### src/rtl/keycode_sequencer_pkg.sv
// Shared state encoding and scancode constants for the keycode sequencer.
package keyseq_pkg;

    typedef enum logic [2:0] {
        IDLE,
        PREFIX,
        SAVE,
        WAIT_VAL,
        HOLD
    } state_t;

    localparam logic [7:0] SC_BREAK = 8'hF0;
    localparam logic [7:0] SC_EXT   = 8'hE0;

endpackage

### src/rtl/keycode_sequencer.sv
// Turns PS/2 scancode bytes into validated make/break keycodes; Rx_Done to Key_Valid is VAL_LAT+2 cycles.
// Key_Valid holds until Key_Ready; bytes arriving while busy are dropped with Err_Overrun. KEYSEQ_TIMEOUT_EN adds a prefix timeout.
module keycode_sequencer
    import keyseq_pkg::*;
#(
    parameter int VAL_LAT     = 2,
    parameter int TIMEOUT_CYC = 50000
) (
    input  logic       Clk_S,
    input  logic       Reset_S,
    input  logic [7:0] Rx_Byte,
    input  logic       Rx_Done,
    output logic [7:0] Save_KeyCode,
    output logic       Save_Strobe,
    input  logic [7:0] Valid_KeyCode,
    input  logic       Led_Invalid,
    output logic [7:0] Key_Out,
    output logic       Key_Release,
    output logic       Key_Valid,
    input  logic       Key_Ready,
    output logic       Err_Invalid,
    output logic       Err_Overrun,
    output logic       Err_Timeout
);

    // WAIT_VAL is entered with cnt=0, so the sample edge is at cnt == VAL_LAT-1.
    localparam logic [2:0] SAMPLE_CNT = 3'(VAL_LAT - 1);

    state_t     state, state_nxt;
    logic       brk, brk_nxt;
    logic       ext, ext_nxt;
    logic [2:0] cnt, cnt_nxt;
    logic [7:0] save_nxt;
    logic [7:0] key_out_nxt;
    logic       key_rel_nxt;
    logic       err_inv_nxt;
    logic       err_ovr_nxt;

`ifdef KEYSEQ_TIMEOUT_EN
    // tmr counts the Rx_Done cycle as 1, so it reaches TIMEOUT_CYC TIMEOUT_CYC cycles after the byte.
    localparam logic [15:0] TMO_LAST = 16'(TIMEOUT_CYC - 1);
    logic [15:0] tmr, tmr_nxt;
    logic        err_tmo_nxt;
`else
    localparam int unused_timeout_cyc = TIMEOUT_CYC;
`endif

    assign Save_Strobe = (state == SAVE);
    assign Key_Valid   = (state == HOLD);

    always_comb begin
        state_nxt   = state;
        brk_nxt     = brk;
        ext_nxt     = ext;
        cnt_nxt     = cnt;
        save_nxt    = Save_KeyCode;
        key_out_nxt = Key_Out;
        key_rel_nxt = Key_Release;
        err_inv_nxt = 1'b0;
        err_ovr_nxt = 1'b0;
`ifdef KEYSEQ_TIMEOUT_EN
        err_tmo_nxt = 1'b0;
        tmr_nxt     = Rx_Done ? 16'd1 : (state == PREFIX) ? tmr + 16'd1 : tmr;
`endif
        case (state)
            IDLE, PREFIX: begin
                if (Rx_Done) begin
                    if (Rx_Byte == SC_BREAK) begin
                        brk_nxt   = 1'b1;
                        state_nxt = PREFIX;
                    end else if (Rx_Byte == SC_EXT) begin
                        ext_nxt   = 1'b1;
                        state_nxt = PREFIX;
                    end else if (state == PREFIX && ext) begin
                        // Extended keys are not forwarded: swallow the code and forget the prefixes.
                        brk_nxt   = 1'b0;
                        ext_nxt   = 1'b0;
                        state_nxt = IDLE;
                    end else begin
                        save_nxt  = Rx_Byte;
                        state_nxt = SAVE;
                    end
                end
`ifdef KEYSEQ_TIMEOUT_EN
                else if (state == PREFIX && tmr == TMO_LAST) begin
                    brk_nxt     = 1'b0;
                    ext_nxt     = 1'b0;
                    err_tmo_nxt = 1'b1;
                    state_nxt   = IDLE;
                end
`endif
            end
            SAVE: begin
                err_ovr_nxt = Rx_Done;
                cnt_nxt     = 3'd0;
                state_nxt   = WAIT_VAL;
            end
            WAIT_VAL: begin
                err_ovr_nxt = Rx_Done;
                if (cnt == SAMPLE_CNT) begin
                    brk_nxt = 1'b0;
                    ext_nxt = 1'b0;
                    if (Led_Invalid) begin
                        err_inv_nxt = 1'b1;
                        state_nxt   = IDLE;
                    end else begin
                        key_out_nxt = Valid_KeyCode;
                        key_rel_nxt = brk;
                        state_nxt   = HOLD;
                    end
                end else begin
                    cnt_nxt = cnt + 3'd1;
                end
            end
            HOLD: begin
                err_ovr_nxt = Rx_Done;
                if (Key_Ready) state_nxt = IDLE;
            end
            default: state_nxt = IDLE;
        endcase
    end

    always_ff @(posedge Clk_S) begin
        if (!Reset_S) begin
            state        <= IDLE;
            brk          <= 1'b0;
            ext          <= 1'b0;
            cnt          <= 3'd0;
            Save_KeyCode <= 8'h00;
            Key_Out      <= 8'h00;
            Key_Release  <= 1'b0;
            Err_Invalid  <= 1'b0;
            Err_Overrun  <= 1'b0;
        end else begin
            state        <= state_nxt;
            brk          <= brk_nxt;
            ext          <= ext_nxt;
            cnt          <= cnt_nxt;
            Save_KeyCode <= save_nxt;
            Key_Out      <= key_out_nxt;
            Key_Release  <= key_rel_nxt;
            Err_Invalid  <= err_inv_nxt;
            Err_Overrun  <= err_ovr_nxt;
        end
    end

`ifdef KEYSEQ_TIMEOUT_EN
    always_ff @(posedge Clk_S) begin
        if (!Reset_S) begin
            tmr         <= 16'd0;
            Err_Timeout <= 1'b0;
        end else begin
            tmr         <= tmr_nxt;
            Err_Timeout <= err_tmo_nxt;
        end
    end
`else
    assign Err_Timeout = 1'b0;
`endif

endmodule

### config.mk
export PLATFORM = asap7
export DESIGN_NAME = keycode_sequencer
export DESIGN_NICKNAME = d
export VERILOG_FILES = /design/src/rtl/keycode_sequencer_pkg.sv /design/src/rtl/keycode_sequencer.sv
export SDC_FILE = /design/constraint.sdc
export NUM_CORES = 1
export LEC_CHECK = 0
export BUFFER_PORTS_ARGS = -buffer_cell BUFx4_ASAP7_75t_R
export CAP_MARGIN = 20
export CORE_MARGIN = 2
export CORE_UTILIZATION = 42
export CORNER = BC
export DETAILED_ROUTE_END_ITERATION = 12
export PLACE_DENSITY = 0.68
export SETUP_SLACK_MARGIN = 50.0
export SYNTH_ARGS = -nofsm -noshare
export SYNTH_HDL_FRONTEND = slang
export SYNTH_SLANG_ARGS = --single-unit
### constraint.sdc
# times in ps, capacitances in fF
create_clock -name Clk_S -period 230 [get_ports Clk_S]
set_clock_uncertainty 5 [all_clocks]
set_input_delay 46 -clock Clk_S [delete_from_list [all_inputs] [get_ports Clk_S]]
set_output_delay 46 -clock Clk_S [all_outputs]
set_load 5 [all_outputs]
==> metrics.csv, run 1 <==
stage,metric,value,unit
finish,antenna_cells_inserted,0,
synthesis,synth.top_cells.by_area,"DFFHQNx1, OA211x2, AO21x1",
clock_network,cts_tree,done,
route,routed_via_count,1576,
clock_network,cts.clk_slew.worst_paths,31,ps
global_route,gr_ovfl_total,0,
min_path,hold_depth,2,
pwr,total_leakage_power,19.41,nW
global_route,m2_usage,9.991,%
worst_setup_path,timing.critical_path.buf_inv,3,
worst_setup_path,r2r_setup_slack,42,ps
sta,finalCriticalPeriod,200.3,ps
sta,rsz0062_at_grt,true,
floorplanning,core.rowCount,24,
clock_network,clock_sinks,27,
route,finalWirelength,447,um
clock_network,insertion_delay,38,ps
sta,finalSetupViolCount,0,
worst_setup_path,arrival,149,ps
sta,final-hold-violation-count,0,
floorplanning,io_pins,43,
synthesis,yosysWarnings,1,
finish,fillers,234,
global_route,grtUsagem4,1.566,%
clock_network,cts_max_path_buffers,2,
pwr,total_power,0.5277,mW
clock_network,number_of_buffers_created_by_cts,3,
global_route,grt_pass1_vias,1370,
finish,layout-drive-gt1-share,56.40,%
finish,syn_to_final_growth,42.26,%
floorplanning,initial_standard_cell_utilization_of_the_core,44.41,%
clock_network,cts-htree-levels,1,
synthesis,post_synth_inst_count,152,
sta,setup_tns,0,ps
worst_setup_path,timing.critical_path.to_type,output pin,
synthesis,post_synth_instance_area,19.11,sq um
sta,final_max_slew_viol_count,0,
placed_design,dp.final_hpwl,336,um
outcome,status,"complete, no violations",
placed_design,port_buffers,41,
global_route,top_usage_layer,M2,
global_route,grt_start_max_net_pins,29,
worst_setup_path,critical_path_required,179,ps
global_route,grt_pass1_wl,678,um
finish,finish.instance_area,27.19,sq um
route,routedWlPerCell,1.726,um
min_path,holdPathEnd,Err_Invalid,
global_route,grtUsagem3,8.772,%
sta,max_slew_margin,77.29,%
sta,max_slew.worst_pin.slew,72.67,ps
floorplanning,core_region_area,43.04,sq um
worst_setup_path,cp_launch_type,flip-flop,
sta,timing.final.ws_setup,29.68,ps
route,drcViolationCount,0,
worst_setup_path,reg2reg_depth,7,
sta,fmax,4.992,GHz
clock_network,clk_root_buffer_cell,BUFx2,
placed_design,place.gp.congestion,0.5323,
worst_setup_path,timing.critical_path.slowest_stage_cell,DFFHQNx2,
placed_design,placement.setup.worst_slack,31.26,ps
pwr,peakVddDrop,4.444,mV
route,detail_route.first_pass.iterations,3,
worst_setup_path,critical_path_max_stage_delay,49,ps
route,drtIter0Drc,38,
placed_design,placement.cell_area,24.19,sq um
synthesis,synth_seq_cells,27,
floorplanning,total_die_area,115.5,sq um
synthesis,yosysUniqueCellTypes,27,
worst_setup_path,path_delay_family,flip-flops,
min_path,hold_path_startpoint,Led_Invalid,
pwr,power_density,19410,mW/mm^2
finish,final_core_utilization,63.18,%
route,vias_per_cell,6.085,
floorplanning,fp.dieH,10.75,um
synthesis,yosysSeqAreaShare,41.19,%
flow_run,drv.max_cap_violation_count,0,
worst_setup_path,worst_r2r_startpoint,state[0],
floorplanning,dieWidth,10.75,um
finish,num-nets-final,233,
worst_setup_path,timing.critical_path.cells,"INVx3, OR3x2, INVx2, BUFx6f",
worst_setup_path,crit_fanout,4,
finish,layout_common_cells,"BUFx4, DFFHQNx1, OA211x2",
sta,finalCritPeriodShare,87.10,%
synthesis,post_synthesis_area_per_instance,0.1258,sq um
finish,layout_commonest_cell,BUFx4,
synthesis,synth_top_area_share,41.19,%
worst_setup_path,worst-setup-path-type,reg -> out,
synthesis,synthesis.nets,173,
route,detail-route-antenna-nets,0,
synthesis,synth_ff_type,DFFHQNx1,
min_path,worstHoldPathType,in -> reg,
worst_setup_path,rr_endpoint,Key_Out[3],
global_route,grt_util_all_layers,4.555,%
synthesis,synth_area_leader_cell,DFFHQNx1,
synthesis,fraction_of_registers_with_async_set_or_reset_after_synthesis,0,%
==> layer usage <==
layer / vias up / routed length, um
M3: 85 / 210
M7: - / 0
M6: 0 / 0
M2: 823 / 173
M1: 640 / -
M5: 0 / 25
M4: 28 / 37
==> cell families (layout without fill, tap and decap cells) <==
logic type	Yosys count	count (layout)	synth area share, %
compound gates	51	51	28.22
buf+inv	37	94	11.21
simple gates	35	37	18.31
flops	27	27	41.19
other cells	1	1	0.2288
xor+xnor	1	1	0.8391
==> flip-flops by register name (all words and copies together), names as in the netlist <==
signal,cells
brk,1
Key_Out,8
Save_KeyCode,8
cnt,3
Key_Release,1
state,3
Err_Overrun,1
ext,1
Err_Invalid,1
==> power by group <==
| group | total (mW) | switching [mW] | leakage, nW | internal (mW) |
|---|---|---|---|---|
| clock | 0.102 | 0.0541 | 0.359 | 0.0476 |
| sequential | 0.212 | 0.0112 | 4.58 | 0.201 |
| combinational | 0.214 | 0.0991 | 14.5 | 0.114 |
| total | 0.528 | 0.164 | 19.4 | 0.363 |
==> metrics by stage <==
step                      instances  hold WS (ps)
after floorplan                 152         39.80
after global placement          235         40.61
after detailed placement        235         40.91
after CTS                       246         16.91
after global routing            259         15.79
final                           259         17.84
==> area by class of cell <==
class	count	area [sq um]	share of cell area (%)
inverter	31	1.662	6.113
tie	1	0.04374	0.1609
clock buffer	4	0.4520	1.662
multi-input combinational	89	9.594	35.28
tap	48	1.400	5.147
sequential	27	7.932	29.17
timing repair buffer	59	6.109	22.47
==> cell usage after synthesis, types with 2 or more instances <==
cell      number
DFFHQNx1      27
INVx1         21
OA211x2       21
AO21x1        18
INVx3          9
AND3x1         8
NOR2x1         6
OA21x2         6
BUFx2          5
NAND2x1        5
OR3x1          4
OR4x1          4
OAI21x1        3
AND2x2         2
==> how the worst max path moves through the flow <==
stage                     startpoint               to  slack (ps)  cells past startpoint
after floorplan             state[2]           cnt[2]          54                      5
after global placement    Rx_Byte[3]  Save_KeyCode[0]          34                      6
after detailed placement  Rx_Byte[3]  Save_KeyCode[3]          31                      6
after CTS                   state[2]      Save_Strobe          23                      4
after global routing        state[2]      Save_Strobe          24                      4
final                       state[2]      Save_Strobe          30                      4
==> what timing repair did <==
item | CTS | global route
setup endpoints to repair | 14 | 23
cloned | 0 | 2
hold buffers | 0 | 0
resized for setup | 7 | 15
setup buffers | 7 | 11
pin swaps | 2 | 16
No activity file was read; power rests on OpenSTA's default activity.
==> run 2, diff against run 1 <==
--- a/config.mk
+++ b/config.mk
@@ -7,9 +7,10 @@
 export LEC_CHECK = 0
 export BUFFER_PORTS_ARGS = -buffer_cell BUFx4_ASAP7_75t_R
 export CAP_MARGIN = 20
-export CORE_MARGIN = 2
+export CORE_ASPECT_RATIO = 1.1
 export CORE_UTILIZATION = 42
 export CORNER = BC
+export CTS_BUF_LIST = BUFx2_ASAP7_75t_R
 export DETAILED_ROUTE_END_ITERATION = 12
 export PLACE_DENSITY = 0.68
 export SETUP_SLACK_MARGIN = 50.0
==> metrics.csv, run 2 (synthesized netlist as in run 1, its figures left out) <==
stage,metric,value,unit
floorplanning,io_pins,43,
finish,regArea,7.917,sq um
clock_network,cts_max_path_buffers,2,
sta,finalSetupViolCount,0,
sta,setup_tns,0,ps
pwr,total_leakage_power,17.65,nW
clock_network,cts.clk_slew.worst_paths,32,ps
clock_network,cts_tree,done,
route,routedWlPerCell,1.563,um
pwr,power_switching_share,32.74,%
global_route,grt_pass1_wl,659,um
pwr,internal-power,0.3212,mW
global_route,grt_util_all_layers,6.796,%
clock_network,insertion_delay,37,ps
worst_setup_path,timing.critical_path.slowest_stage_cell,DFFHQNx2,
worst_setup_path,arrival,145,ps
route,drcViolationCount,0,
route,drtIter0Drc,21,
worst_setup_path,crit_fanout,4,
sta,max_slew_margin,84.14,%
sta,finalCriticalPeriod,195.8,ps
floorplanning,dieWidth,8.432,um
flow_run,drv.max_cap_violation_count,0,
min_path,hold_depth,2,
floorplanning,core_region_area,43.01,sq um
pwr,power_frac_comb,39.8,%
worst_setup_path,worst-setup-path-type,reg -> out,
finish,layout_common_cells,"BUFx4, DFFHQNx1, OA211x2",
worst_setup_path,critical_path_required,179,ps
finish,fillers,258,
clock_network,number_of_buffers_created_by_cts,3,
route,detail_route.first_pass.iterations,2,
pwr,sequentialPowerShare,44.4,%
floorplanning,initial_standard_cell_utilization_of_the_core,44.44,%
placed_design,placement.setup.worst_slack,32.25,ps
floorplanning,total_die_area,76.52,sq um
sta,final.hold.worst_slack,17.51,ps
clock_network,clk_root_buffer_cell,BUFx2,
route,detail-route-antenna-nets,0,
finish,layout_commonest_cell,BUFx4,
finish,biggestRegsByFlops,"Key_Out: 8 flops, Save_KeyCode: 8 flops",
finish,area_of_the_multi_input_gates,9.069,sq um
finish,antenna_cells_inserted,0,
sta,finalCritPeriodShare,85.12,%
sta,final_max_slew_viol_count,0,
sta,timing.final.ws_setup,34.21,ps
route,finalWirelength,394,um
pwr,peakVddDrop,3.833,mV
sta,rsz0062_at_grt,true,
sta,max_slew.worst_pin.slew,50.76,ps
floorplanning,core.rowCount,25,
worst_setup_path,critical_path_max_stage_delay,50,ps
finish,num-nets-final,224,
placed_design,port_buffers,41,
worst_setup_path,reg2reg_depth,6,
worst_setup_path,cp_launch_type,flip-flop,
clock_network,clock_sinks,27,
floorplanning,fp.dieH,9.075,um
finish,syn_to_final_growth,35.09,%
outcome,status,"complete, no violations",
placed_design,dp.final_hpwl,293.4,um
route,vias_per_cell,6.063,
pwr,p_switching,0.1564,mW
global_route,grt_pass1_vias,1497,
clock_network,cts-htree-levels,1,
min_path,worstHoldPathType,in -> reg,
finish,layout-drive-gt1-share,52.48,%
worst_setup_path,timing.critical_path.cells,"INVx3, OR3x2, INVx2, BUFx6f",
worst_setup_path,timing.critical_path.to_type,output pin,
global_route,gr_ovfl_total,0,
placed_design,place.gp.congestion,0.5255,
global_route,grt_start_max_net_pins,29,
pwr,clock_power_share,15.7,%
sta,fmax,5.108,GHz
pwr,power_density,18500,mW/mm^2
route,routed_via_count,1528,
sta,final-hold-violation-count,0,
run 2: cell types whose count changed in the layout (fill, tap and decap cells not counted), sizes merged:
cell	change
NAND2	-1
BUF	-7
AND2	-1
run 2: power groups by stage:
stage | combinational [mW] | sequential, mW | clock [mW]
2_1_floorplan | 0.122 | 0.221 | 0
4_1_cts | 0.187 | 0.212 | 0.0775
6_report | 0.190 | 0.212 | 0.0752
5_1_grt | 0.197 | 0.213 | 0.0825
3_5_place_dp | 0.165 | 0.223 | 0
3_3_place_gp | 0.164 | 0.223 | 0
run 2: final timing paths:
path                     from         endpoint  slack, ps
setup / recovery     state[2]      Save_Strobe         34
hold / removal    Led_Invalid      Err_Invalid         18
setup reg to reg     state[2]  Save_KeyCode[4]         51
hold reg to reg           brk              brk         43
run 2: timing repair:
action	4_1_cts	5_1_grt
pin swaps	2	1
hold endpoints to repair	0	0
hold buffers	0	0
setup buffers	8	3
endpoints found under the setup margin	14	16
gates resized for setup	11	2
run 2: routing by layer:
metal  GRT usage [%]  vias to the layer above  routed length [um]
M5             2.810                        0                  24
M6                 0                        0                   0
M3             14.41                       81                 193
M7                 0                        -                   0
M4             2.008                       26                  35
M1                 -                      620                   -
M2             13.69                      801                 140
run 2: area by class of cell:
cell class,instances,share of cell area [%]
flip-flops and latches,27,30.66
multi-input cells,87,35.12
well taps,50,5.647
tie cells,1,0.1694
repair buffers,52,20.84
inverters,31,6.437
clock buffers,4,1.129
run 2: critical path: cells and delay by family (launching register included):
kind / cells / cell delay [ps]
flip-flops: 1 / 50
buffers and inverters: 3 / 30
AND/OR/NAND/NOR: 1 / 26
run 2: through the flow:
step,power (mW),area [sq um],util (%),std cells
floorplan,0.3438,19.11,-,152
global placement,0.3864,24.25,56.37,237
detailed placement,0.3878,24.25,56.37,237
CTS,0.4766,25.44,59.15,249
global route,0.4930,25.82,60.03,252
finish,0.4776,25.82,60.03,252
==> run 3, diff against run 2 <==
--- a/config.mk
+++ b/config.mk
@@ -13,6 +13,7 @@
 export CTS_BUF_LIST = BUFx2_ASAP7_75t_R
 export DETAILED_ROUTE_END_ITERATION = 12
 export PLACE_DENSITY = 0.68
+export RECOVER_POWER = 25
 export SETUP_SLACK_MARGIN = 50.0
 export SYNTH_ARGS = -nofsm -noshare
 export SYNTH_HDL_FRONTEND = slang
==> metrics.csv, run 3 (synthesized netlist as in run 1, its figures left out) <==
stage,metric,value,unit
clock_network,cts-htree-levels,1,
sta,rsz0062_at_grt,true,
route,vias_per_cell,6.063,
worst_setup_path,worst-setup-path-type,reg -> out,
clock_network,cts_max_path_buffers,2,
worst_setup_path,cp_launch_type,flip-flop,
finish,layout_common_cells,"BUFx4, DFFHQNx1, OA211x2",
global_route,grt_util_all_layers,6.796,%
placed_design,dp.final_hpwl,293.4,um
route,routed_via_count,1528,
sta,final-hold-violation-count,0,
outcome,status,"complete, no violations",
clock_network,cts_tree,done,
sta,fmax,5.072,GHz
floorplanning,total_die_area,76.52,sq um
sta,finalCriticalPeriod,197.2,ps
global_route,grt_pass1_vias,1497,
floorplanning,initial_standard_cell_utilization_of_the_core,44.44,%
clock_network,clk_root_buffer_cell,BUFx2,
clock_network,number_of_buffers_created_by_cts,3,
finish,final_core_utilization,59.53,%
sta,setup_tns,0,ps
pwr,power_density,18590,mW/mm^2
clock_network,cts.clk_slew.worst_paths,32,ps
clock_network,insertion_delay,37,ps
worst_setup_path,arrival,146,ps
floorplanning,fp.dieH,9.075,um
finish,layout-drive-gt1-share,51.98,%
route,route.top_layer_used,M5,
finish,antenna_cells_inserted,0,
global_route,grt_start_max_net_pins,29,
floorplanning,dieWidth,8.432,um
route,wl_m4,36,um
placed_design,placement.cell_area,24.25,sq um
route,drtIter0Drc,14,
pwr,peakVddDrop,3.831,mV
worst_setup_path,critical_path_required,179,ps
floorplanning,core.rowCount,25,
sta,final_max_slew_viol_count,0,
route,m3RoutedLength,194,um
route,detail-route-antenna-nets,0,
floorplanning,io_pins,43,
sta,max_slew.worst_pin.slew,50.76,ps
pwr,total_leakage_power,17.52,nW
flow_run,drv.max_cap_violation_count,0,
placed_design,port_buffers,41,
finish,finish.instance_area,25.60,sq um
global_route,grt_pass1_wl,659,um
min_path,worstHoldPathType,in -> reg,
route,finalWirelength,395,um
finish,num-nets-final,224,
placed_design,place.gp.congestion,0.5255,
clock_network,clock_sinks,27,
floorplanning,core_region_area,43.01,sq um
route,routedLengthm2,140,um
route,detail_route.first_pass.iterations,2,
sta,max_slew_margin,84.14,%
sta,finalCritPeriodShare,85.72,%
sta,finalSetupViolCount,0,
worst_setup_path,timing.critical_path.to_type,output pin,
worst_setup_path,crit_fanout,6,
route,routedWlPerCell,1.567,um
finish,layout_commonest_cell,BUFx4,
route,drcViolationCount,0,
finish,biggestRegsByFlops,"Key_Out: 8 flops, Save_KeyCode: 8 flops",
global_route,gr_ovfl_total,0,
finish,syn_to_final_growth,33.95,%
## run 3: changes by cell type in the layout (fill, tap and decap cells not counted)
cell    change
AND5x1      +1
AND5x2      -1
BUFx4f      -1
BUFx2       +1
## run 3: layer usage
metal | track usage (%) | vias up
M1 | - | 620
M5 | 2.810 | 0
M2 | 13.69 | 797
M3 | 14.41 | 85
M6 | 0 | 0
M4 | 2.008 | 26
M7 | 0 | -
## run 3: power breakdown
group	internal (mW)	switching (mW)
clock network	0.0235	0.0518
logic	0.0954	0.0932
registers	0.201	0.0108
## run 3: final timing paths
path | slack, ps | cells past startpoint | from | end
min reg2reg | 43 | 2 | brk | brk
max reg2reg | 38 | 6 | state[1] | ext
min | 17 | 2 | Led_Invalid | Err_Invalid
max | 33 | 3 | state[1] | Key_Valid
## run 3: stage by stage
| stage | std cells | total power, mW | setup WS (ps) | hold slack (ps) |
|---|---|---|---|---|
| after detailed placement | 237 | 0.3878 | 32.25 | 41.51 |
| after floorplan | 152 | 0.3438 | 54.11 | 39.80 |
| after global placement | 237 | 0.3864 | 33.94 | 40.85 |
| after global routing | 252 | 0.4911 | 28.46 | 15.24 |
| after CTS | 249 | 0.4766 | 34.04 | 16.59 |
| final | 252 | 0.4759 | 32.84 | 17.47 |
## run 3: repair_timing
action	in CTS	in global routing
hold buffers	0	0
pin swaps	2	1
setup endpoints to repair	14	16
gates resized for setup	11	2
setup buffers	8	3
## run 3: worst max-delay path, cell delays in order, from the launching register on
cell and delay [ps]:
DFFHQNx2 46, BUFx2 21, AND3x1 23, BUFx4f 17
## run 3: layout make-up
class,count,area [sq um]
flip-flops and latches,27,7.917
well taps,50,1.458
tie cells,1,0.04374
multi-input cells,87,8.894
repair buffers,52,5.336
inverters,31,1.662
fillers,259,17.41
clock buffers,4,0.2916
